**config.mk**
```make
export PLATFORM = asap7
export DESIGN_NAME = spi_slave_responder
export DESIGN_NICKNAME = d
export VERILOG_FILES = /design/src/rtl/spi_slave_responder.sv
export SDC_FILE = /design/constraint.sdc
export NUM_CORES = 1
export LEC_CHECK = 0
export ABC_CLOCK_PERIOD_IN_PS = 650
export BUFFER_PORTS_ARGS = -buffer_cell BUFx2_ASAP7_75t_R
export CORE_MARGIN = 2
export CORE_UTILIZATION = 45
export CORNER = TC
export CTS_CLUSTER_DIAMETER = 50
export CTS_CLUSTER_SIZE = 16
export DETAILED_ROUTE_END_ITERATION = 16
export PLACE_DENSITY = 0.63
export SLEW_MARGIN = 20
export SYNTH_ARGS = -nofsm -noshare
export SYNTH_HDL_FRONTEND = slang
export SYNTH_SLANG_ARGS = --single-unit
```
**constraint.sdc**
```tcl
# times in ps, capacitances in fF
create_clock -name clk -period 650 [get_ports clk]
set_input_delay 130 -clock clk [delete_from_list [all_inputs] [get_ports clk]]
set_output_delay 130 -clock clk [all_outputs]
set_load 2 [all_outputs]
```
**src/rtl/spi_slave_responder.sv**
```systemverilog
// ============================================================================
// Module  : spi_slave_responder
// Brief   : SPI mode-0 slave emulating the radio register interface (byte
//           register file, status byte, write strobes). Optional burst
//           addressing is enabled by defining SPI_SLAVE_BURST_EN.
// Revision: 1.0 - initial release
// ============================================================================
`default_nettype none

module spi_slave_responder #(
    parameter int ADDR_W      = 6,
    parameter int SYNC_STAGES = 2
) (
    input  logic              clk,
    input  logic              rst,
    input  logic              sck,
    input  logic              ss,
    input  logic              mosi,
    output logic              miso,
    output logic              frame_active,
    output logic [7:0]        rx_byte,
    output logic              rx_valid,
    output logic              wr_strobe,
    output logic [ADDR_W-1:0] wr_addr,
    output logic [7:0]        wr_data
);

    localparam int c_DEPTH = 2 ** ADDR_W;
`ifdef SPI_SLAVE_BURST_EN
    localparam bit c_BURST = 1'b1;
`else
    localparam bit c_BURST = 1'b0;
`endif

    typedef enum logic [1:0] {
        S_IDLE  = 2'd0,
        S_CMD   = 2'd1,
        S_WDATA = 2'd2,
        S_RDATA = 2'd3
    } state_t;

    state_t r_state, w_state_nxt;

    logic [SYNC_STAGES-1:0] r_sck_sync, r_ss_sync, r_mosi_sync;
    logic                   r_sck_d, r_ss_d;
    logic                   w_sck_s, w_ss_s, w_mosi_s;
    logic                   w_sck_rise, w_sck_fall, w_ss_rise, w_ss_fall;

    logic [6:0]        r_rx_shift;
    logic [7:0]        r_tx_shift;
    logic [2:0]        r_bit_cnt;
    logic [ADDR_W-1:0] r_addr;
    logic [3:0]        r_frame_cnt;
    logic              r_first_data;
    logic              r_miso;
    logic [7:0]        r_rx_byte;
    logic              r_rx_valid;
    logic              r_wr_strobe;
    logic [ADDR_W-1:0] r_wr_addr;
    logic [7:0]        r_wr_data;
    logic [7:0]        r_regs [c_DEPTH];

    logic [7:0]        w_rx_byte;
    logic [7:0]        w_status;
    logic [ADDR_W-1:0] w_cmd_addr;
    logic [ADDR_W-1:0] w_addr_one;
    logic              w_byte_done;
    logic              w_start;
    logic              w_cmd_done;
    logic              w_data_done;
    logic              w_act;

    always_ff @(posedge clk or negedge rst) begin
        if (!rst) begin
            r_sck_sync  <= '0;
            r_ss_sync   <= '1;
            r_mosi_sync <= '0;
            r_sck_d     <= 1'b0;
            r_ss_d      <= 1'b1;
        end else begin
            r_sck_sync  <= {r_sck_sync[SYNC_STAGES-2:0], sck};
            r_ss_sync   <= {r_ss_sync[SYNC_STAGES-2:0], ss};
            r_mosi_sync <= {r_mosi_sync[SYNC_STAGES-2:0], mosi};
            r_sck_d     <= w_sck_s;
            r_ss_d      <= w_ss_s;
        end
    end

    assign w_sck_s    = r_sck_sync[SYNC_STAGES-1];
    assign w_ss_s     = r_ss_sync[SYNC_STAGES-1];
    assign w_mosi_s   = r_mosi_sync[SYNC_STAGES-1];
    assign w_sck_rise = w_sck_s & ~r_sck_d;
    assign w_sck_fall = ~w_sck_s & r_sck_d;
    assign w_ss_rise  = w_ss_s & ~r_ss_d;
    assign w_ss_fall  = ~w_ss_s & r_ss_d;

    assign w_rx_byte   = {r_rx_shift, w_mosi_s};
    assign w_status    = {1'b1, 3'b000, r_frame_cnt};
    assign w_cmd_addr  = w_rx_byte[ADDR_W-1:0];
    assign w_addr_one  = {{(ADDR_W-1){1'b0}}, 1'b1};
    assign w_byte_done = w_sck_rise && (r_bit_cnt == 3'd7);
    // Without burst support only the first data byte of a frame takes effect.
    assign w_act       = c_BURST | r_first_data;

    always_ff @(posedge clk or negedge rst) begin
        if (!rst) r_state <= S_IDLE;
        else      r_state <= w_state_nxt;
    end

    always_comb begin
        w_state_nxt = r_state;
        w_start     = 1'b0;
        w_cmd_done  = 1'b0;
        w_data_done = 1'b0;
        if (w_ss_rise) begin
            w_state_nxt = S_IDLE;
        end else begin
            case (r_state)
                S_IDLE: begin
                    if (w_ss_fall) begin
                        w_state_nxt = S_CMD;
                        w_start     = 1'b1;
                    end
                end
                S_CMD: begin
                    if (w_byte_done) begin
                        w_cmd_done  = 1'b1;
                        w_state_nxt = w_rx_byte[7] ? S_WDATA : S_RDATA;
                    end
                end
                default: w_data_done = w_byte_done;
            endcase
        end
    end

    always_ff @(posedge clk or negedge rst) begin
        if (!rst) begin
            r_rx_shift   <= '0;
            r_tx_shift   <= '0;
            r_bit_cnt    <= '0;
            r_addr       <= '0;
            r_frame_cnt  <= '0;
            r_first_data <= 1'b0;
            r_miso       <= 1'b0;
            r_rx_byte    <= '0;
            r_rx_valid   <= 1'b0;
            r_wr_strobe  <= 1'b0;
            r_wr_addr    <= '0;
            r_wr_data    <= '0;
            for (int i = 0; i < c_DEPTH; i++) r_regs[i] <= 8'h00;
        end else begin
            r_rx_valid  <= 1'b0;
            r_wr_strobe <= 1'b0;
            if (w_ss_rise) begin
                r_miso <= 1'b0;
                if (r_state == S_WDATA || r_state == S_RDATA)
                    r_frame_cnt <= r_frame_cnt + 4'd1;
            end else if (w_start) begin
                // Status MSB goes out immediately; the rest shifts on sck_fall.
                r_miso       <= w_status[7];
                r_tx_shift   <= {w_status[6:0], 1'b0};
                r_bit_cnt    <= '0;
                r_first_data <= 1'b1;
            end else if (r_state != S_IDLE) begin
                if (w_sck_rise) begin
                    r_rx_shift <= w_rx_byte[6:0];
                    r_bit_cnt  <= r_bit_cnt + 3'd1;
                end
                if (w_sck_fall) begin
                    r_miso     <= r_tx_shift[7];
                    r_tx_shift <= {r_tx_shift[6:0], 1'b0};
                end
                if (w_cmd_done) begin
                    r_rx_byte  <= w_rx_byte;
                    r_rx_valid <= 1'b1;
                    if (w_rx_byte[7]) begin
                        r_addr     <= w_cmd_addr;
                        r_tx_shift <= w_status;
                    end else begin
                        r_tx_shift <= r_regs[w_cmd_addr];
                        r_addr     <= c_BURST ? w_cmd_addr + w_addr_one : w_cmd_addr;
                    end
                end
                if (w_data_done) begin
                    r_rx_byte    <= w_rx_byte;
                    r_rx_valid   <= 1'b1;
                    r_first_data <= 1'b0;
                    if (r_state == S_WDATA) begin
                        r_tx_shift <= w_status;
                        if (w_act) begin
                            r_regs[r_addr] <= w_rx_byte;
                            r_wr_strobe    <= 1'b1;
                            r_wr_addr      <= r_addr;
                            r_wr_data      <= w_rx_byte;
                            if (c_BURST) r_addr <= r_addr + w_addr_one;
                        end
                    end else begin
                        r_tx_shift <= c_BURST ? r_regs[r_addr] : 8'h00;
                        if (c_BURST) r_addr <= r_addr + w_addr_one;
                    end
                end
            end
        end
    end

    assign miso         = r_miso;
    assign frame_active = ~w_ss_s;
    assign rx_byte      = r_rx_byte;
    assign rx_valid     = r_rx_valid;
    assign wr_strobe    = r_wr_strobe;
    assign wr_addr      = r_wr_addr;
    assign wr_data      = r_wr_data;

endmodule

`default_nettype wire

```
**asap7_excerpts/config.mk**
```make
# Some lines of asap7/config.mk
# A value set with ?= is a default, which the design's own settings replace.
export DONT_USE_CELLS          = *x1p*_ASAP7* *xp*_ASAP7*
export DONT_USE_CELLS          += SDF* ICG*
export PLACE_DENSITY ?= 0.60
export MIN_ROUTING_LAYER       ?= M2
export MIN_CLK_ROUTING_LAYER   ?= M4
export MAX_ROUTING_LAYER       ?= M7
```
**asap7_excerpts/tech.lef**
```lef
# Some lines of asap7/lef/asap7_tech_1x_201209.lef
LAYER M1
  TYPE ROUTING ;
  DIRECTION VERTICAL ;
  PITCH 0.036 ;
  WIDTH 0.018 ;
END M1
LAYER M2
  TYPE ROUTING ;
  DIRECTION HORIZONTAL ;
  WIDTH 0.018 ;
  PITCH 0.045 0.036 ;
END M2
LAYER M3
  TYPE ROUTING ;
  DIRECTION VERTICAL ;
  PITCH 0.036 ;
  WIDTH 0.018 ;
END M3
LAYER M4
  TYPE ROUTING ;
  DIRECTION HORIZONTAL ;
  PITCH 0.048 ;
  WIDTH 0.024 ;
END M4
LAYER M5
  TYPE ROUTING ;
  DIRECTION VERTICAL ;
  PITCH 0.048 ;
  WIDTH 0.024 ;
END M5
LAYER M6
  TYPE ROUTING ;
  DIRECTION HORIZONTAL ;
  PITCH 0.064 ;
  WIDTH 0.032 ;
END M6
LAYER M7
  TYPE ROUTING ;
  DIRECTION VERTICAL ;
  PITCH 0.064 ;
  WIDTH 0.032 ;
  TYPE ROUTING ;
  DIRECTION VERTICAL ;
END M7
# Some lines of asap7/lef/asap7sc7p5t_28_R_1x_220121a.lef
SITE asap7sc7p5t
  CLASS CORE ;
  SIZE 0.054 BY 0.270 ;
END asap7sc7p5t
```
**asap7_excerpts/setRC.tcl**
```tcl
# Some lines of asap7/setRC.tcl
# Resistance in kohm and capacitance in fF, per um of wire. Final timing uses extracted values instead.
set_layer_rc -layer M2 -resistance 4.62311E-02 -capacitance 1.84542E-01
set_layer_rc -layer M3 -resistance 3.63251E-02 -capacitance 1.53955E-01
set_layer_rc -layer M4 -resistance 2.03083E-02 -capacitance 1.89434E-01
set_layer_rc -layer M5 -resistance 1.93005E-02 -capacitance 1.71593E-01
set_layer_rc -layer M6 -resistance 1.18619E-02 -capacitance 1.76146E-01
set_layer_rc -layer M7 -resistance 1.25311E-02 -capacitance 1.47030E-01
set_wire_rc -signal -resistance 3.23151E-02 -capacitance 1.73323E-01
set_wire_rc -clock -resistance 5.13971E-02 -capacitance 1.44549E-01
```
**asap7_excerpts/cells.lib**
```liberty
/* Parts of the Liberty data used for synthesis and timing (excerpt, values as in the source). It
   holds, for a selection of cell families, the type with the most total area after synthesis (run
   1). Some cells of the worst setup path after synthesis (run 1) are included. Some of that path's
   arcs have their delay table, with only the index points near the path's slews and loads. Of an
   arc's conditions, only those that set its delay on the path are kept. Further tables are
   examples, with their first few index points only. Units and nominal conditions, the same in each
   file, are given once. Other cells, attributes and tables are omitted. */
/* asap7/lib/NLDM/asap7sc7p5t_INVBUF_RVT_TT_nldm_220122.lib.gz */
library (asap7sc7p5t_INVBUF_RVT_TT_nldm_211120) {
  delay_model : table_lookup;
  capacitive_load_unit (1,ff);
  leakage_power_unit : "1pW";
  time_unit : "1ps";
  voltage_unit : "1V";
  input_threshold_pct_fall : 50;
  input_threshold_pct_rise : 50;
  nom_temperature : 25;
  nom_voltage : 0.7;
  output_threshold_pct_fall : 50;
  output_threshold_pct_rise : 50;
  slew_lower_threshold_pct_fall : 10;
  slew_lower_threshold_pct_rise : 10;
  slew_upper_threshold_pct_fall : 90;
  slew_upper_threshold_pct_rise : 90;
  operating_conditions (PVT_0P7V_25C) {
    process : 1;
    temperature : 25;
    voltage : 0.7;
  }
  lu_table_template (delay_template_7x7_x1) {
    variable_1 : input_net_transition;
    variable_2 : total_output_net_capacitance;
  }
  cell (BUFx6f_ASAP7_75t_R) {
    area : 0.1458;
    pin (Y) {
      direction : output;
      function : "A";
      timing () {
        related_pin : "A";
        timing_sense : positive_unate;
        timing_type : combinational;
        cell_fall (delay_template_7x7_x1) {
          index_1 ("5, 10, 20, 40");
          index_2 ("5.76, 11.52");
          values ( \
            "18.1043, 21.8641", \
            "19.9362, 23.7036", \
            "23.4789, 27.2467", \
            "29.6023, 33.501" \
          );
        }
      }
    }
    pin (A) {
      direction : input;
      capacitance : 1.20287;
    }
  }
  cell (INVx2_ASAP7_75t_R) {
    area : 0.05832;
    pin (Y) {
      direction : output;
      function : "!A";
      timing () {
        related_pin : "A";
        timing_sense : negative_unate;
        timing_type : combinational;
        cell_fall (delay_template_7x7_x1) {
          index_1 ("20, 40");
          index_2 ("1.44, 2.88");
          values ( \
            "9.59509, 12.9774", \
            "12.5998, 17.2747" \
          );
        }
      }
    }
    pin (A) {
      direction : input;
      capacitance : 1.19281;
    }
  }
}
/* asap7/lib/NLDM/asap7sc7p5t_OA_RVT_TT_nldm_211120.lib.gz */
library (asap7sc7p5t_OA_RVT_TT_nldm_211120) {
  lu_table_template (delay_template_7x7_x1) {
    variable_1 : input_net_transition;
    variable_2 : total_output_net_capacitance;
  }
  power_lut_template (power_template_7x7_x1) {
    variable_1 : input_transition_time;
    variable_2 : total_output_net_capacitance;
  }
  cell (OA21x2_ASAP7_75t_R) {
    area : 0.10206;
    leakage_power () {
      value : 177.822;
    }
    pin (Y) {
      direction : output;
      function : "(A1 * B) + (A2 * B)";
      timing () {
        related_pin : "B";
        timing_sense : positive_unate;
        timing_type : combinational;
        when : "(A1 * !A2)";
        cell_rise (delay_template_7x7_x1) {
          index_1 ("10, 20");
          index_2 ("1.44, 2.88");
          values ( \
            "22.9436, 26.6196", \
            "25.2324, 28.9025" \
          );
        }
      }
      internal_power () {
        related_pin : "B";
        when : "(!A1 * A2)";
        rise_power (power_template_7x7_x1) {
          index_1 ("5, 10, 20");
          index_2 ("1.44, 2.88");
          values ( \
            "0.171632, 0.179926", \
            "0.167973, 0.176017", \
            "0.163838, 0.167562" \
          );
        }
      }
    }
    pin (A1) {
      direction : input;
      capacitance : 0.554684;
    }
    pin (A2) {
      direction : input;
      capacitance : 0.584891;
    }
    pin (B) {
      direction : input;
      capacitance : 0.572654;
    }
  }
}
/* asap7/lib/NLDM/asap7sc7p5t_SEQ_RVT_TT_nldm_220123.lib */
library (asap7sc7p5t_SEQ_RVT_TT_nldm_220123) {
  lu_table_template (delay_template_7x7) {
    variable_1 : input_net_transition;
    variable_2 : total_output_net_capacitance;
  }
  power_lut_template (passive_power_template_7x1) {
    variable_1 : input_transition_time;
  }
  cell (DFFASRHQNx1_ASAP7_75t_R) {
    area : 0.37908;
    leakage_power () {
      value : 288.555;
    }
    pin (QN) {
      direction : output;
      function : "IQN";
      timing () {
        related_pin : "CLK";
        timing_sense : non_unate;
        timing_type : rising_edge;
        cell_rise (delay_template_7x7) {
          index_1 ("5, 10");
          index_2 ("1.44, 2.88");
          values ( \
            "56.4726, 65.0016", \
            "58.1956, 66.7304" \
          );
        }
      }
    }
    pin (CLK) {
      direction : input;
      capacitance : 0.462899;
      internal_power () {
        when : "(!D * !RESETN * !SETN * !QN)";
        rise_power (passive_power_template_7x1) {
          index_1 ("5, 10");
          values ( \
            "0.267014, 0.264108" \
          );
        }
      }
    }
    pin (D) {
      direction : input;
      capacitance : 0.561679;
    }
    pin (RESETN) {
      direction : input;
      capacitance : 0.73979;
    }
    pin (SETN) {
      direction : input;
      capacitance : 1.07945;
    }
    ff (IQN,IQNN) {
      clear : "!SETN";
      clocked_on : "CLK";
      next_state : "!D";
      preset : "!RESETN";
    }
  }
}
/* asap7/lib/NLDM/asap7sc7p5t_SIMPLE_RVT_TT_nldm_211120.lib.gz */
library (asap7sc7p5t_SIMPLE_RVT_TT_nldm_211120) {
  lu_table_template (delay_template_7x7_x1) {
    variable_1 : input_net_transition;
    variable_2 : total_output_net_capacitance;
  }
  cell (NAND2x1_ASAP7_75t_R) {
    area : 0.08748;
    leakage_power () {
      value : 91.2355;
    }
    pin (Y) {
      direction : output;
      function : "(!A) + (!B)";
      timing () {
        related_pin : "B";
        timing_sense : negative_unate;
        timing_type : combinational;
        cell_rise (delay_template_7x7_x1) {
          index_1 ("5, 10");
          index_2 ("0.72, 1.44");
          values ( \
            "8.419, 11.4826", \
            "10.162, 13.1686" \
          );
        }
      }
    }
    pin (A) {
      direction : input;
      capacitance : 0.990183;
    }
    pin (B) {
      direction : input;
      capacitance : 0.990331;
    }
  }
  cell (OR3x1_ASAP7_75t_R) {
    area : 0.08748;
    pin (Y) {
      direction : output;
      function : "(A) + (B) + (C)";
      timing () {
        related_pin : "C";
        timing_sense : positive_unate;
        timing_type : combinational;
        cell_fall (delay_template_7x7_x1) {
          index_1 ("20, 40, 80");
          index_2 ("0.72, 1.44");
          values ( \
            "31.1625, 34.7543", \
            "34.8504, 38.4776", \
            "40.131, 43.9123" \
          );
        }
      }
    }
    pin (A) {
      direction : input;
      capacitance : 0.591509;
    }
    pin (B) {
      direction : input;
      capacitance : 0.553062;
    }
    pin (C) {
      direction : input;
      capacitance : 0.553348;
    }
  }
}
```
# Cells and area after synthesis (run 1), for the excerpt's cell types

Cells by type:

| cell type        | number | area of all instances (µm²) |
|---|---|---|
| DFFASRHQNx1      | 576    | 218.350 |
| OA21x2           | 586    | 59.807 |
| NAND2x1          | 679    | 59.399 |
| OR3x1            | 113    | 9.885 |
| BUFx6f           | 10     | 1.458 |
| INVx2            | 1      | 0.058 |
| other types (35) | 1185   | 99.611 |
| all cells        | 3150   | 448.568 |

# Worst setup path after synthesis (run 1), arc by arc

OpenSTA, ideal clock, no wires.

Path type: reg2reg
Clock arrival at the launching flip-flop: 0.0 ps

Arc by arc:

| cell type   | pins      | edge in and out | input slew (ps) | load (fF) | cell delay (ps) |
|---|---|---|---|---|---|
| DFFASRHQNx1 | CLK to QN | rise to rise    | 0.0             | 2.33      | 60.0 |
| INVx2       | A to Y    | rise to fall    | 34.4            | 2.20      | 14.0 |
| OR5x1       | D to Y    | fall to fall    | 15.2            | 1.10      | 49.3 |
| OR4x2       | C to Y    | fall to fall    | 19.2            | 4.44      | 56.4 |
| OR2x6       | B to Y    | fall to fall    | 28.0            | 6.86      | 35.4 |
| INVx8       | A to Y    | fall to rise    | 16.3            | 6.52      | 10.8 |
| NAND2x2     | B to Y    | rise to fall    | 12.2            | 5.89      | 15.6 |
| OR3x1       | C to Y    | fall to fall    | 24.5            | 1.20      | 34.4 |
| BUFx6f      | A to Y    | fall to fall    | 15.5            | 5.90      | 22.0 |
| OR2x6       | B to Y    | fall to fall    | 11.5            | 4.32      | 28.9 |
| BUFx12f     | A to Y    | fall to fall    | 13.5            | 7.47      | 20.0 |
| NAND2x1     | B to Y    | fall to rise    | 9.7             | 0.57      | 9.4 |
| OA21x2      | B to Y    | rise to rise    | 17.6            | 0.56      | 22.4 |

Arrival time: 378.8 ps
Required time: 631.2 ps
Slack: 252.4 ps

==> flow_results.org, run 1 <==
** Drt
- Post-detailed-routing wire length :: 10.5 mm
- First DRT Iteration DRCs :: 784
- The first TritonRoute pass finished after 4 iterations.
- Routed length per placed instance :: 2.73 um
- The detail route stage leaves a number of antenna-violating nets equal to 0.
- After detailed routing, the number of remaining DRC violations is 0.
- Via count :: 30.5k
- Mean number of vias per cell :: a little under 8

** Setup path
- Among all stages on the critical path, the largest delay is contributed by AND4x1_ASAP7_75t_R.
- Crit Path Class :: flip-flop to flip-flop
- The number of buffers and inverters on the critical path is 2.
- Along the worst path, the maximum fanout reaches 36.
- Arrival time at the worst endpoint :: around 600 ps
- Cell with the most instances on the worst path :: NAND2x1_ASAP7_75t_R
- In this design, the stage delay of the slowest critical-path cell is 102 ps.
- Traced cell by cell, the critical path runs through INVx2, OR5x1, OR4x2, OR2x6, INVx8, AND4x1, NAND2x1, NAND2x1, OA21x2.
- Dominant delay contributor by cell family on the critical path :: simple AND/OR/NAND/NOR gates
- CP endpoint kind :: flip-flop
- STA classifies the critical path startpoint as a flip-flop.
- At the worst endpoint, the required time is 724 ps.

** Global routing
- Global route total overflow :: 0
- Global routing used under 10% of the available tracks across all layers.
- Entering global routing, the biggest net connects 130 pins.
- Via count of the first global-routing pass :: 25.6k
- The first global-routing pass estimated ~16 mm of wire.

** Final layout
- The area growth from synthesis to layout is 7.16%.
- The net count of the finished layout is 3,559.
- Non-filler instance count after layout :: 3,846
- The post-route netlist has 28.6% of its cells at a drive strength greater than 1.
- Leaving out fill and tap cells, the most frequent cells in the layout are 679 x NAND2x1_ASAP7_75t_R, 586 x OA21x2_ASAP7_75t_R, 576 x DFFASRHQNx1_ASAP7_75t_R, 576 x TIEHIx1_ASAP7_75t_R, 254 x INVx1_ASAP7_75t_R.
- Leaving out fill and tap cells, the most frequent cell in the layout is NAND2x1_ASAP7_75t_R.
- 0 antenna diodes ended up in the layout.

** Clock network
- Post-cts hold buffer count :: 0
- The clock net in this run drives a total of 576 sinks.
- No sink is reached through more buffers than the 3 on the longest clock path.
- Count of H-tree levels built during CTS :: 2
- Post-CTS repair changed the size of 0 cells.
- CTS placed an instance of BUFx8_ASAP7_75t_R at the clock tree root.
- TritonCTS clock tree :: done
- Clock input transition at the sequential cells of the worst setup and hold paths :: 14 ps
- In this run the post-CTS setup repair buffer count came out at 0.
- The later pin in the worst-skew pair is clocked with a latency of 100 ps.
- TritonCTS Buffers :: 41

** Yosys
- For this run, the number of Yosys warnings is 1.
- Synthesis produced 3,150 cells.
- Count of cell types in the netlist :: 41
- Number of synthesized register bits :: 576
- After synthesis the cells add up to 449 um2.
- Fraction of the yosys area taken by sequential cells :: 48.7%
- Synthesized area per cell :: 0.142 um2

** Floorplanning
- IO Pins :: 31
- Overall die width :: 35.6 um
- Die area :: between 1000 and 1500 um2
- In this run the standard cell core region covers 986 um2.
- The floorplan has between 100 and 150 rows.
- Initial Utilization :: 45.5%
- The floorplan step set the die height to 35.6 um.

** Power and ir drop
- Clock network fraction of design power :: 36.2%
- The worst-case IR drop observed on VDD is 3960 uV.
- The completed layout was analyzed and its total power is 2.21 mW.
- In this run the static leakage power is 359 nW.
- Logic pwr share :: 35.6%
- Net switching is just over 40% of the power.
- Net switching power of the design :: 0.913 mW
- Cell-internal power :: between 1 and 1.5 mW
- Power density of the placed cells :: 4590 nW/um2
- The share of total power dissipated in sequential elements is between 20% and 30%.

** Timing
- Worst-case clock skew :: 10.8 ps
- The worst pin sits at a relative slew slack of 13.0%.
- Unrepaired setup endpoints after global routing :: false
- The final-report hold violation count was 0.
- Achievable Freq :: about 1.9 GHz
- Least-Margin Pin Slew :: between 200 and 300 ps
- Adding up every negative setup slack in the final design gives 0 ps.
- Counting I/O delays and the setup requirement, the final critical path takes 531 ps.
- Number of max-slew violations in the final report :: 0
- The final critical path takes up between 80% and 90% of the cycle.
- Setup violations remaining at the end of the flow were counted as 0.

** Place
- At the end of routability-driven placement, the weighted congestion stood at 0.567.
- In this run, placement finished with an instance count of 3,801.
- The HPWL after detailed placement is 6.45 mm.
- Input and output buffers added on the ports amount to 30.

** Status
- Run status :: finished clean

** Run
- Number of maximum-capacitance constraint violations :: 0

** Hold path
- Worst min-delay path class :: input pin to flip-flop
[cells in the mapped netlist]
cell	count	area (um2)
AND4x1_ASAP7_75t_R	13	1.33
AO32x1_ASAP7_75t_R	11	1.28
INVx8_ASAP7_75t_R	1	0.146
NOR2x1_ASAP7_75t_R	38	3.32
DFFASRHQNx1_ASAP7_75t_R	576	218
AOI21x1_ASAP7_75t_R	1	0.117
OR5x1_ASAP7_75t_R	3	0.350
OR4x2_ASAP7_75t_R	1	0.117
AO31x2_ASAP7_75t_R	1	0.233
OR2x6_ASAP7_75t_R	3	0.525
AO222x2_ASAP7_75t_R	2	0.350
NAND2x1_ASAP7_75t_R	679	59.4
AO33x2_ASAP7_75t_R	9	1.31
AO22x1_ASAP7_75t_R	2	0.262
OR3x1_ASAP7_75t_R	113	9.89
NAND2x2_ASAP7_75t_R	5	0.729
XOR2x2_ASAP7_75t_R	5	0.802
OA211x2_ASAP7_75t_R	204	23.8
OR4x1_ASAP7_75t_R	26	2.65
AND3x1_ASAP7_75t_R	38	3.32
INVx2_ASAP7_75t_R	1	0.0583
OAI21x1_ASAP7_75t_R	10	1.17
BUFx12f_ASAP7_75t_R	2	0.525
TIEHIx1_ASAP7_75t_R	1	0.0437
AOI211x1_ASAP7_75t_R	6	1.05
AOI22x1_ASAP7_75t_R	3	0.437
BUFx6f_ASAP7_75t_R	10	1.46
OA22x2_ASAP7_75t_R	1	0.146
AND2x2_ASAP7_75t_R	22	1.92
OR2x2_ASAP7_75t_R	37	3.24
NOR2x2_ASAP7_75t_R	1	0.146
BUFx5_ASAP7_75t_R	1	0.117
AO221x1_ASAP7_75t_R	1	0.146
OA21x2_ASAP7_75t_R	586	59.8
AND4x2_ASAP7_75t_R	1	0.117
AO21x1_ASAP7_75t_R	185	16.2
BUFx3_ASAP7_75t_R	49	4.29
AOI221x1_ASAP7_75t_R	2	0.408
BUFx2_ASAP7_75t_R	235	17.1
INVx1_ASAP7_75t_R	262	11.5
OAI22x1_ASAP7_75t_R	3	0.437
[layout make-up]
type,count,area (um2)
well taps,291,8.49
multi-input cells,2012,195
clock inverters,1,0.146
flip-flops and latches,576,218
clock buffers,43,13.1
tie cells,576,25.2
fillers,5037,505
repair buffers,83,8.62
inverters,264,11.9
[registers in the layout (all words and copies together), names as in the netlist, 3 cells and up]
register	count
wr_data	8
r_rx_shift	7
wr_addr	6
r_bit_cnt	3
r_addr	6
rx_byte	8
r_frame_cnt	4
r_regs	512
r_tx_shift	8
[cell families (layout without fill, tap and decap cells)]
kind of cell / after synthesis / after routing / synth area share (%)
other cells: 1 / 576 / 0.00975
simple gates: 980 / 980 / 19.4
flops: 576 / 576 / 48.7
compound gates: 1027 / 1027 / 23.9
buf+inv: 561 / 391 / 7.84
xor+xnor: 5 / 5 / 0.179
[metal layers]
| metal | wire length (um) | GRT usage (%) | vias up |
|---|---|---|---|
| M7 | 7 | 0.0568 | - |
| M5 | 124 | 1.00 | 3 |
| M4 | 1050 | 1.74 | 118 |
| M3 | 5150 | 19.5 | 1855 |
| M2 | 4170 | 25.0 | 17857 |
| M6 | 1 | 0.0143 | 2 |
| M1 | - | - | 10669 |
[final timing paths]
check / start / to / slack [ps] / depth (start not counted)
setup / recovery: r_sck_d / r_regs[344] / 119 / 9
hold / removal: mosi / r_mosi_sync[0] / 32 / 1
setup reg to reg: r_sck_d / r_regs[344] / 119 / 9
hold reg to reg: r_mosi_sync[0] / r_mosi_sync[1] / 47 / 1
max in group asynchronous: rst / r_regs[48] / 440 / 2
min in group asynchronous: rst / r_regs[446] / 37 / 1
[worst reg2reg max path, stage by stage, from the launching register on]
cell	delay [ps]
DFFASRHQNx1_ASAP7_75t_R	67
INVx2_ASAP7_75t_R	16
OR5x1_ASAP7_75t_R	51
OR4x2_ASAP7_75t_R	59
OR2x6_ASAP7_75t_R	38
INVx8_ASAP7_75t_R	19
AND4x1_ASAP7_75t_R	108
NAND2x1_ASAP7_75t_R	91
NAND2x1_ASAP7_75t_R	31
OA21x2_ASAP7_75t_R	26
[power groups by stage]
stage	combinational, mW	sequential [mW]	clock [mW]
CTS	0.774	0.624	0.804
global route	0.816	0.624	0.835
global placement	0.773	0.637	0
detailed placement	0.771	0.637	0
finish	0.785	0.624	0.799
floorplan	0.609	0.625	0
[metrics by stage]
step / hold slack (ps) / instance area [um2] / utilization [%] / worst slack [ps]
6_report: 32.1 / 481 / 48.8 / 119
5_1_grt: 22.5 / 481 / 48.8 / 104
4_1_cts: 22.9 / 480 / 48.7 / 128
3_5_place_dp: 47.5 / 467 / 47.4 / 136
3_3_place_gp: 47.2 / 467 / 47.4 / 143
2_1_floorplan: 46.6 / 474 / - / 252
Power figures use the tool's default switching activity.
==> run 2, diff against run 1 <==
Settings changed: ABC_CLOCK_PERIOD_IN_PS 650 to 430, PLACE_DENSITY 0.63 to 0.66.
Clock period 650 ps to 430 ps, I/O delays scaled along.
==> run 2 against run 1 <==
  * The run now ends with setup timing unresolved
  * Worst hold slack got worse by 24 ps
  * Utilization increased by 1.3 points
  * Clock skew is 1.2 ps higher
  * Largest power group is now combinational logic
  * Highest routed layer is now M5
==> flow_results.org, run 2 (synthesis gave the netlist of run 1 again) <==
** Status
- Run status: finished with violations (was finished clean).
- Violations in the final reports :: setup timing

** Clock network
- The CTS tree is done (unchanged).
- The clock tree buffer depth was 3 (unchanged).
- TritonCTS Buffers :: 41 (unchanged)
- The number of H-tree levels was 2 (unchanged).
- Root buffer cell :: BUFx8_ASAP7_75t_R (unchanged)
- The clock latency of the later-clocked register in the worst-skew pair came to 99 ps (was 100 ps).
- The clock transition at the registers of the reported paths was 14 ps (about the same).
- The number of clock sinks came to 576 (unchanged).

** Floorplanning
- The number of top-level design ports came to 31 (unchanged).
- Row cnt :: 116 (unchanged)
- Die outline height :: 35.6 um (unchanged)
- The die outline area was 1270 um2 (unchanged).
- Initial Utilization :: 45.5% (unchanged)
- Area inside the core boundary :: 986 um2 (unchanged)
- The x dimension of the die came to 35.6 um (unchanged).

** Setup path
- Data required time at the worst endpoint :: 516 ps (was 724 ps)
- The maximum fanout along the worst path came to 98 (was 36).
- The startpoint kind of the worst setup timing path is a flip-flop (unchanged).
- The minimum setup slack among reg-to-reg paths came to -24 ps (was 119 ps).
- The kind of end point of the critical path is a flip-flop (unchanged).
- The path depth of the worst reg2reg path was 10 (was 9).
- The end of the worst register-to-register path was r_tx_shift[7] (was r_regs[344]).
- The beginning of the worst register-to-register path was r_rx_shift[0] (was r_sck_d).
- Crit Path Class :: flip-flop to flip-flop (unchanged)
- Arrival time at the worst endpoint :: 540 ps (was 604 ps)

** Timing
- Final critical path time including I/O delays and setup :: 454 ps (was 531 ps)
- Unrepaired setup endpoints after global routing :: true (was false)
- Achievable Freq :: 2.20 GHz (was 1.88 GHz)
- Count of final hold-check violations :: 0 (unchanged)
- Smallest setup slack after layout :: -23.9 ps (was 119 ps)
- The final critical-path share of the clock period is 106% (was 81.6%).
- Number of max-slew violations in the final report :: 0 (unchanged)
- Least-Margin Pin Slew :: 225 ps (was 278 ps)
- The worst-case headroom to the max-slew limit was 29.8% (was 13.0%).
- The final setup violation count was 14 (was 0).
- The maximum clock skew at final layout is 11.9 ps (was 10.8 ps).

** Place
- Port-buffer cells :: 30 (unchanged)
- The HPWL after detailed placement came to 6.62 mm (was 6.45 mm).
- The final weighted congestion in routability-driven placement was 0.569 (was 0.567).

** Drt
- The uppermost metal layer occupied by signal nets is M5 (was M7).
- Via count :: 31.0k (was 30.5k)
- Routed length per placed instance :: 2.65 um (was 2.73 um)
- M4 routed WL :: 1.24 mm (was 1.05 mm)
- Post-detailed-routing wire length :: 10.5 mm (about the same)
- The iteration-0 DRC count of the detailed router is 948 (was 784).
- The routed length on M2 came to 4.03 mm (was 4.17 mm).
- First-pass iteration count of the detailed router :: 7 (was 4)
- DRC Markers :: 0 (unchanged)
- The number of nets with antenna violations after routing is 0 (unchanged).
- Mean number of vias per cell :: 7.86 (was 7.93)
- Routed length on M3 :: 5.08 mm (was 5.15 mm)

** Power and ir drop
- The part of the power in the clock network came to 35.9% (was 36.2%).
- Net switching power of the design :: 1.38 mW (was 0.913 mW)
- Post-layout power :: 3.36 mW (was 2.21 mW)
- The leakage power figure is 382 nW (was 359 nW).
- The worst voltage drop across the vdd grid was 4700 uV (was 3960 uV).
- Logic pwr share :: 36.3% (was 35.6%)
- Cell-internal power :: 1.98 mW (was 1.29 mW)
- Proportion of total power due to net switching :: 41.1% (was 41.4%)
- Power density of the placed cells :: 6810 nW/um2 (was 4590 nW/um2)
- The sequential cell fraction of total power was 27.7% (was 28.3%).

** Final layout
- The final cell utilization of the core was 50.0% (was 48.8%).
- Share of layout cells above drive strength 1 :: 31.3% (was 28.6%)
- The number of flip-flops in the largest register came to 512 (unchanged).
- Number of diodes :: 0 (unchanged)
- Highest-count cells in the layout ignoring fill and taps: 655 x NAND2x1_ASAP7_75t_R, 586 x OA21x2_ASAP7_75t_R, 576 x DFFASRHQNx1_ASAP7_75t_R, 576 x TIEHIx1_ASAP7_75t_R, 254 x INVx1_ASAP7_75t_R (was 679 x NAND2x1_ASAP7_75t_R, 586 x OA21x2_ASAP7_75t_R, 576 x DFFASRHQNx1_ASAP7_75t_R, 576 x TIEHIx1_ASAP7_75t_R, 254 x INVx1_ASAP7_75t_R).
- Largest register by flop count :: r_regs (unchanged)
- Most frequent standard cell in the layout excluding fill and tap cells :: NAND2x1_ASAP7_75t_R (unchanged)
- The layout overhead on the synthesized area came to 9.99% (was 7.16%).
- Total number of nets in the final design :: 3,655 (was 3,559)

** Hold path
- Worst min-delay path class :: input pin to flip-flop (unchanged)
- The worst hold endpoint was r_mosi_sync[0] (unchanged).
- Hold_sp :: mosi (unchanged)
- Min-Delay Path Depth :: 2 (was 1)

** Global routing
- The via count of the first global-routing pass was 26.0k (was 25.6k).
- The first-pass GRT wire length was 15.6 mm (was 15.7 mm).
- The largest net degree at the start of global routing came to 114 (was 130).
- Global-route usage over all layers :: 9.60% (was 9.68%)
- Global route total overflow :: 0 (unchanged)

** Run
- The max-cap violation count came to 0 (unchanged).
==> run 2: repair_timing <==
| item | CTS | global route |
|---|---|---|
| pin swaps | 0 | 7 |
| setup buffers | 0 | 12 |
| endpoints found under the setup margin | 31 | 219 |
| hold buffers | 4 | 0 |
| gates resized for setup | 5 | 47 |
| endpoints found under the hold margin | 10 | 0 |
==> run 2: power groups by stage <==
stage | Sequential, mW | Combinational [mW] | Clock [mW]
global route | 0.931 | 1.27 | 1.26
global placement | 0.951 | 1.20 | 0
CTS | 0.931 | 1.21 | 1.21
finish | 0.931 | 1.22 | 1.21
detailed placement | 0.951 | 1.20 | 0
floorplan | 0.944 | 0.921 | 0
==> run 2: final cells by class <==
type	count	area [um2]
Clock buffer	43	13.1
Clock inverter	1	0.146
Fill cell	5030	493
Inverter	264	11.9
Multi-Input combinational cell	2012	197
Sequential cell	576	218
Tap cell	291	8.49
Tie cell	576	25.2
Timing Repair Buffer	179	19.3
==> run 2: metrics by stage <==
stage                     worst slack, ps  std cells  setup TNS [ps]  instance area [um2]  hold WS (ps)
after floorplan                      32.4       3725               0                  474          46.6
after global placement              0.413       3883               0                  476          47.1
after detailed placement            -2.56       3883           -11.7                  476          47.5
after CTS                           -12.9       3931            -143                  490        0.0751
after global routing                -15.2       3942            -200                  493         0.596
final                               -23.9       3942           -64.0                  493          8.20
==> run 2: metal layers <==
metal / global-route usage (%) / up-vias
M1: - / 10861
M2: 25.0 / 17996
M3: 19.2 / 2029
M4: 1.71 / 106
M5: 0.952 / 0
M6: 0 / 0
M7: 0 / -
==> run 2: worst max-delay path by stage <==
stage | depth (start not counted) | endpoint | slack [ps] | start
6_report | 10 | r_tx_shift[7] | -24 | r_rx_shift[0]
5_1_grt | 10 | r_regs[424] | -15 | r_sck_d
4_1_cts | 9 | r_regs[112] | -13 | r_sck_d
3_5_place_dp | 9 | r_regs[116] | -3 | r_sck_d
3_3_place_gp | 9 | r_regs[117] | 0.4 | r_sck_d
2_1_floorplan | 12 | r_regs[276] | 32 | r_sck_d
==> run 2: critical path, cell delays in order, from the launching register on <==
cell                     delay (ps)
DFFASRHQNx1_ASAP7_75t_R          67
BUFx3_ASAP7_75t_R                32
INVx3_ASAP7_75t_R                11
BUFx10_ASAP7_75t_R               40
OA211x2_ASAP7_75t_R              86
OA21x2_ASAP7_75t_R               28
OR3x1_ASAP7_75t_R                29
OA211x2_ASAP7_75t_R              37
NOR2x1_ASAP7_75t_R               18
AOI22x1_ASAP7_75t_R              14
AO21x1_ASAP7_75t_R               24
==> run 3, diff against run 2 <==
Settings changed: CORE_MARGIN 2 to 1.
==> run 3 against run 2 <==
  * The run now ends clean
  * Final cell count rose by 0.10%
  * Sequential cell count did not move
  * Register-to-register slack improved by 26 ps
  * Clock skew rose by 0.15 ps
  * Non-clock buffer count rose by 4
  * Clock power barely moved
  * Sequential share of layout area rose by 0.14 points
  * First-iteration DRC count fell by 9.0%
  * Global-route usage rose by 1.3 points
  * Wire length fell by 0.80%
  * Worst hold slack improved by 0.73 ps
==> flow_results.org, run 3 (synthesis gave the netlist of run 1 again) <==
** Status
- Run status: finished clean (was finished with violations).

** Global routing
- Global-route usage over all layers :: 10.9% (was 9.60%)
- The first-pass GRT wire length is 15.6 mm (about the same).
- The leftover overflow at the end of global routing is 0 (unchanged).
- The largest net degree at the start of global routing came to 111 (was 114).
- The via count of the first global-routing pass was 26.2k (was 26.0k).

** Setup path
- The type of the worst setup path was flip-flop to flip-flop (unchanged).
- Number of cells on the critical path :: 9 (was 10)
- Dominant delay contributor by cell family on the critical path :: simple AND/OR/NAND/NOR gates (was compound AO/OA/AOI/OAI gates)
- Minimum setup slack among reg-to-reg paths :: 2 ps (was -24 ps)
- The cell with the largest stage delay on the worst path is DFFASRHQNx1_ASAP7_75t_R (was OA211x2_ASAP7_75t_R).
- The end of the worst register-to-register path is r_regs[308] (was r_tx_shift[7]).
- The worst path buffer plus inverter count was 2 (was 3).
- Cell with the most instances on the worst path :: NAND2x1_ASAP7_75t_R (was OA211x2_ASAP7_75t_R)
- The startpoint of the most critical setup path is r_sck_d (was r_rx_shift[0]).
- Biggest cell delay along the critical path :: 66 ps (was 86 ps)
- The endpoint of the most critical setup path is r_regs[308] (was r_tx_shift[7]).
- The data arrival time at the worst-slack endpoint is 507 ps (was 540 ps).
- Number of cells on the worst reg-to-reg path :: 9 (was 10)
- CP endpoint kind :: flip-flop (unchanged)
- Chain of cells forming the critical path: INVx2, OR5x1, OR4x2, OR2x6, INVx8, AND3x1, NAND2x1, NAND2x1, OA21x2 (was BUFx3, INVx3, BUFx10, OA211x2, OA21x2, OR3x1, OA211x2, NOR2x1, AOI22x1, AO21x1).
- Worst Setup Start Kind :: flip-flop (unchanged)
- R2r startpoint :: r_sck_d (was r_rx_shift[0])
- The worst endpoint required time came to 509 ps (was 516 ps).
- Maximum net fanout on the critical path :: 13 (was 98)

** Drt
- The M4 layer wire length in the routed design came to 1.22 mm (was 1.24 mm).
- Post-detailed-routing wire length :: 10.4 mm (was 10.5 mm)
- The mean routed wirelength per cell came to 2.63 um (was 2.65 um).
- The total DRC errors in the routed layout came to 0 (unchanged).
- The via count normalized by instance count is 7.84 (was 7.86).
- The number of nets with antenna violations after routing came to 0 (unchanged).
- The routed length on M2 is 3.87 mm (was 4.03 mm).
- First DRT Iteration DRCs :: 863 (was 948)
- Via count :: 30.9k (was 31.0k)
- Routed length on M3 :: 5.15 mm (was 5.08 mm)
- The number of iterations in the first detailed-routing pass was 6 (was 7).

** Final layout
- The layout overhead on the synthesized area is 9.64% (was 9.99%).
- The count of antenna diodes in the layout is 0 (unchanged).
- The final instance area was 492 um2 (was 493 um2).
- Non-filler instance count after layout :: 3,946 (was 3,942)
- The number of nets in the finished design was 3,659 (was 3,655).
- The number of flip-flops in the largest register was 512 (unchanged).
- The register with the most flip-flops is r_regs (unchanged).
- Highest-count cells in the layout ignoring fill and taps: 672 x NAND2x1_ASAP7_75t_R, 586 x OA21x2_ASAP7_75t_R, 576 x DFFASRHQNx1_ASAP7_75t_R, 576 x TIEHIx1_ASAP7_75t_R, 254 x INVx1_ASAP7_75t_R (was 655 x NAND2x1_ASAP7_75t_R, 586 x OA21x2_ASAP7_75t_R, 576 x DFFASRHQNx1_ASAP7_75t_R, 576 x TIEHIx1_ASAP7_75t_R, 254 x INVx1_ASAP7_75t_R).
- The fraction of final layout cells with drive strength greater than 1 was 30.8% (was 31.3%).
- The most common library cell in the layout ignoring fill and taps was NAND2x1_ASAP7_75t_R (unchanged).

** Clock network
- The number of buffers inserted during clock tree synthesis came to 41 (unchanged).
- The clock transition at the registers of the reported paths came to 14 ps (about the same).
- Root buffer cell :: BUFx8_ASAP7_75t_R (unchanged)
- Clk sink count :: 576 (unchanged)
- The clock latency of the later-clocked register in the worst-skew pair came to 101 ps (was 99 ps).
- TritonCTS clock tree :: done (unchanged)
- The clock tree buffer depth is 3 (unchanged).
- The number of H-tree levels was 2 (unchanged).

** Floorplanning
- Die area :: 1130 um2 (was 1270 um2)
- The standard-cell row count was 116 (unchanged).
- The initial core utilization was 45.4% (was 45.5%).
- Area inside the core boundary :: 988 um2 (was 986 um2)
- Die outline height :: 33.6 um (was 35.6 um)
- Overall die width :: 33.6 um (was 35.6 um)
- The number of top-level design ports came to 31 (unchanged).

** Power and ir drop
- Leakage power figure :: 381 nW (was 382 nW)
- Worst vdd ir :: 6660 uV (was 4700 uV)
- Power density of the placed cells :: 6810 nW/um2 (about the same)

** Timing
- Achievable Freq :: 2.34 GHz (was 2.20 GHz)
- The shortest period the worst path allows came to 428 ps (was 454 ps).
- Headroom to the max-slew limit :: 43.5% (was 29.8%)
- The transition time of the tightest slew-check pin is 181 ps (was 225 ps).
- Final critical-path share of the clock period :: 99.5% (was 106%)
- The maximum clock skew at final layout came to 12.1 ps (was 11.9 ps).
- Count of final hold-check violations :: 0 (unchanged)
- Smallest setup slack after layout :: 2.08 ps (was -23.9 ps)
- The final number of max-transition violations came to 0 (unchanged).
- Unrepaired setup endpoints after global routing: true (unchanged).
- Setup violations, final :: 0 (was 14)

** Run
- Number of maximum-capacitance constraint violations :: 0 (unchanged)

** Place
- The instance area at placement is 477 um2 (was 476 um2).
- Port-buffer cells :: 30 (unchanged)
- Placed insts :: 3,896 (was 3,883)
- Setup slack after placement :: 6.23 ps (was -2.56 ps)
- The final weighted congestion in routability-driven placement came to 0.577 (was 0.569).
- Post-detailed-placement half-perimeter wirelength :: 6.61 mm (was 6.62 mm)

** Hold path
- Worst min-delay path class :: input pin to flip-flop (unchanged)
-- run 3: layer usage --
metal  up-vias  part of all wire (%)  track usage, %
M6           0                     0               0
M4          98                    12            2.19
M2       17997                    37            27.9
M5           0                   1.3            1.24
M3        1957                    50            22.2
M7           -                     0               0
M1       10869                     -               -
-- run 3: worst min path at each step --
stage	start	to	slack, ps	cells after the start
3_3_place_gp	r_mosi_sync[0]	r_mosi_sync[1]	48	1
3_5_place_dp	r_mosi_sync[0]	r_mosi_sync[1]	48	1
4_1_cts	ss	r_ss_sync[0]	2	2
6_report	ss	r_ss_sync[0]	9	2
2_1_floorplan	r_mosi_sync[0]	r_mosi_sync[1]	47	1
5_1_grt	ss	r_ss_sync[0]	1	2
-- run 3: where the power goes --
group          internal (mW)  switching, mW  total (mW)
Sequential             0.907         0.0265       0.934
Clock                  0.645          0.561        1.21
Combinational          0.424          0.786        1.21
-- run 3: timing repair --
| action | in CTS | in global routing |
|---|---|---|
| cloned | 0 | 0 |
| endpoints found under the hold margin | 18 | 0 |
| hold buffers | 5 | 0 |
| setup endpoints to repair | 7 | 65 |
| setup buffers | 0 | 1 |
| gates resized for setup | 1 | 14 |
-- run 3: worst reg2reg max path: stages (launching register included) --
cell and delay, ps:
DFFASRHQNx1_ASAP7_75t_R 66, INVx2_ASAP7_75t_R 16, OR5x1_ASAP7_75t_R 52, OR4x2_ASAP7_75t_R 50, OR2x6_ASAP7_75t_R 34, INVx8_ASAP7_75t_R 15
AND3x1_ASAP7_75t_R 55, NAND2x1_ASAP7_75t_R 64, NAND2x1_ASAP7_75t_R 30, OA21x2_ASAP7_75t_R 25
-- run 3: cell type report --
class                      instances  area, um2
clock buffer                      43       13.1
clock inverter                     1      0.146
fill                            5086        496
inverter                         264       11.9
multi-input combinational       2012        196
sequential                       576        218
tap                              291       8.49
tie                              576       25.2
timing repair buffer             183       19.2
-- run 3: through the flow --
step / utilization [%] / hold slack, ps / TNS (ps) / power (mW)
finish: 49.8 / 8.93 / 0 / 3.35
global route: 49.8 / 1.28 / -66.9 / 3.46
CTS: 49.7 / 1.70 / 0 / 3.35
detailed placement: 48.3 / 48.0 / 0 / 2.15
global placement: 48.3 / 48.0 / 0 / 2.15
floorplan: - / 46.6 / 0 / 1.86
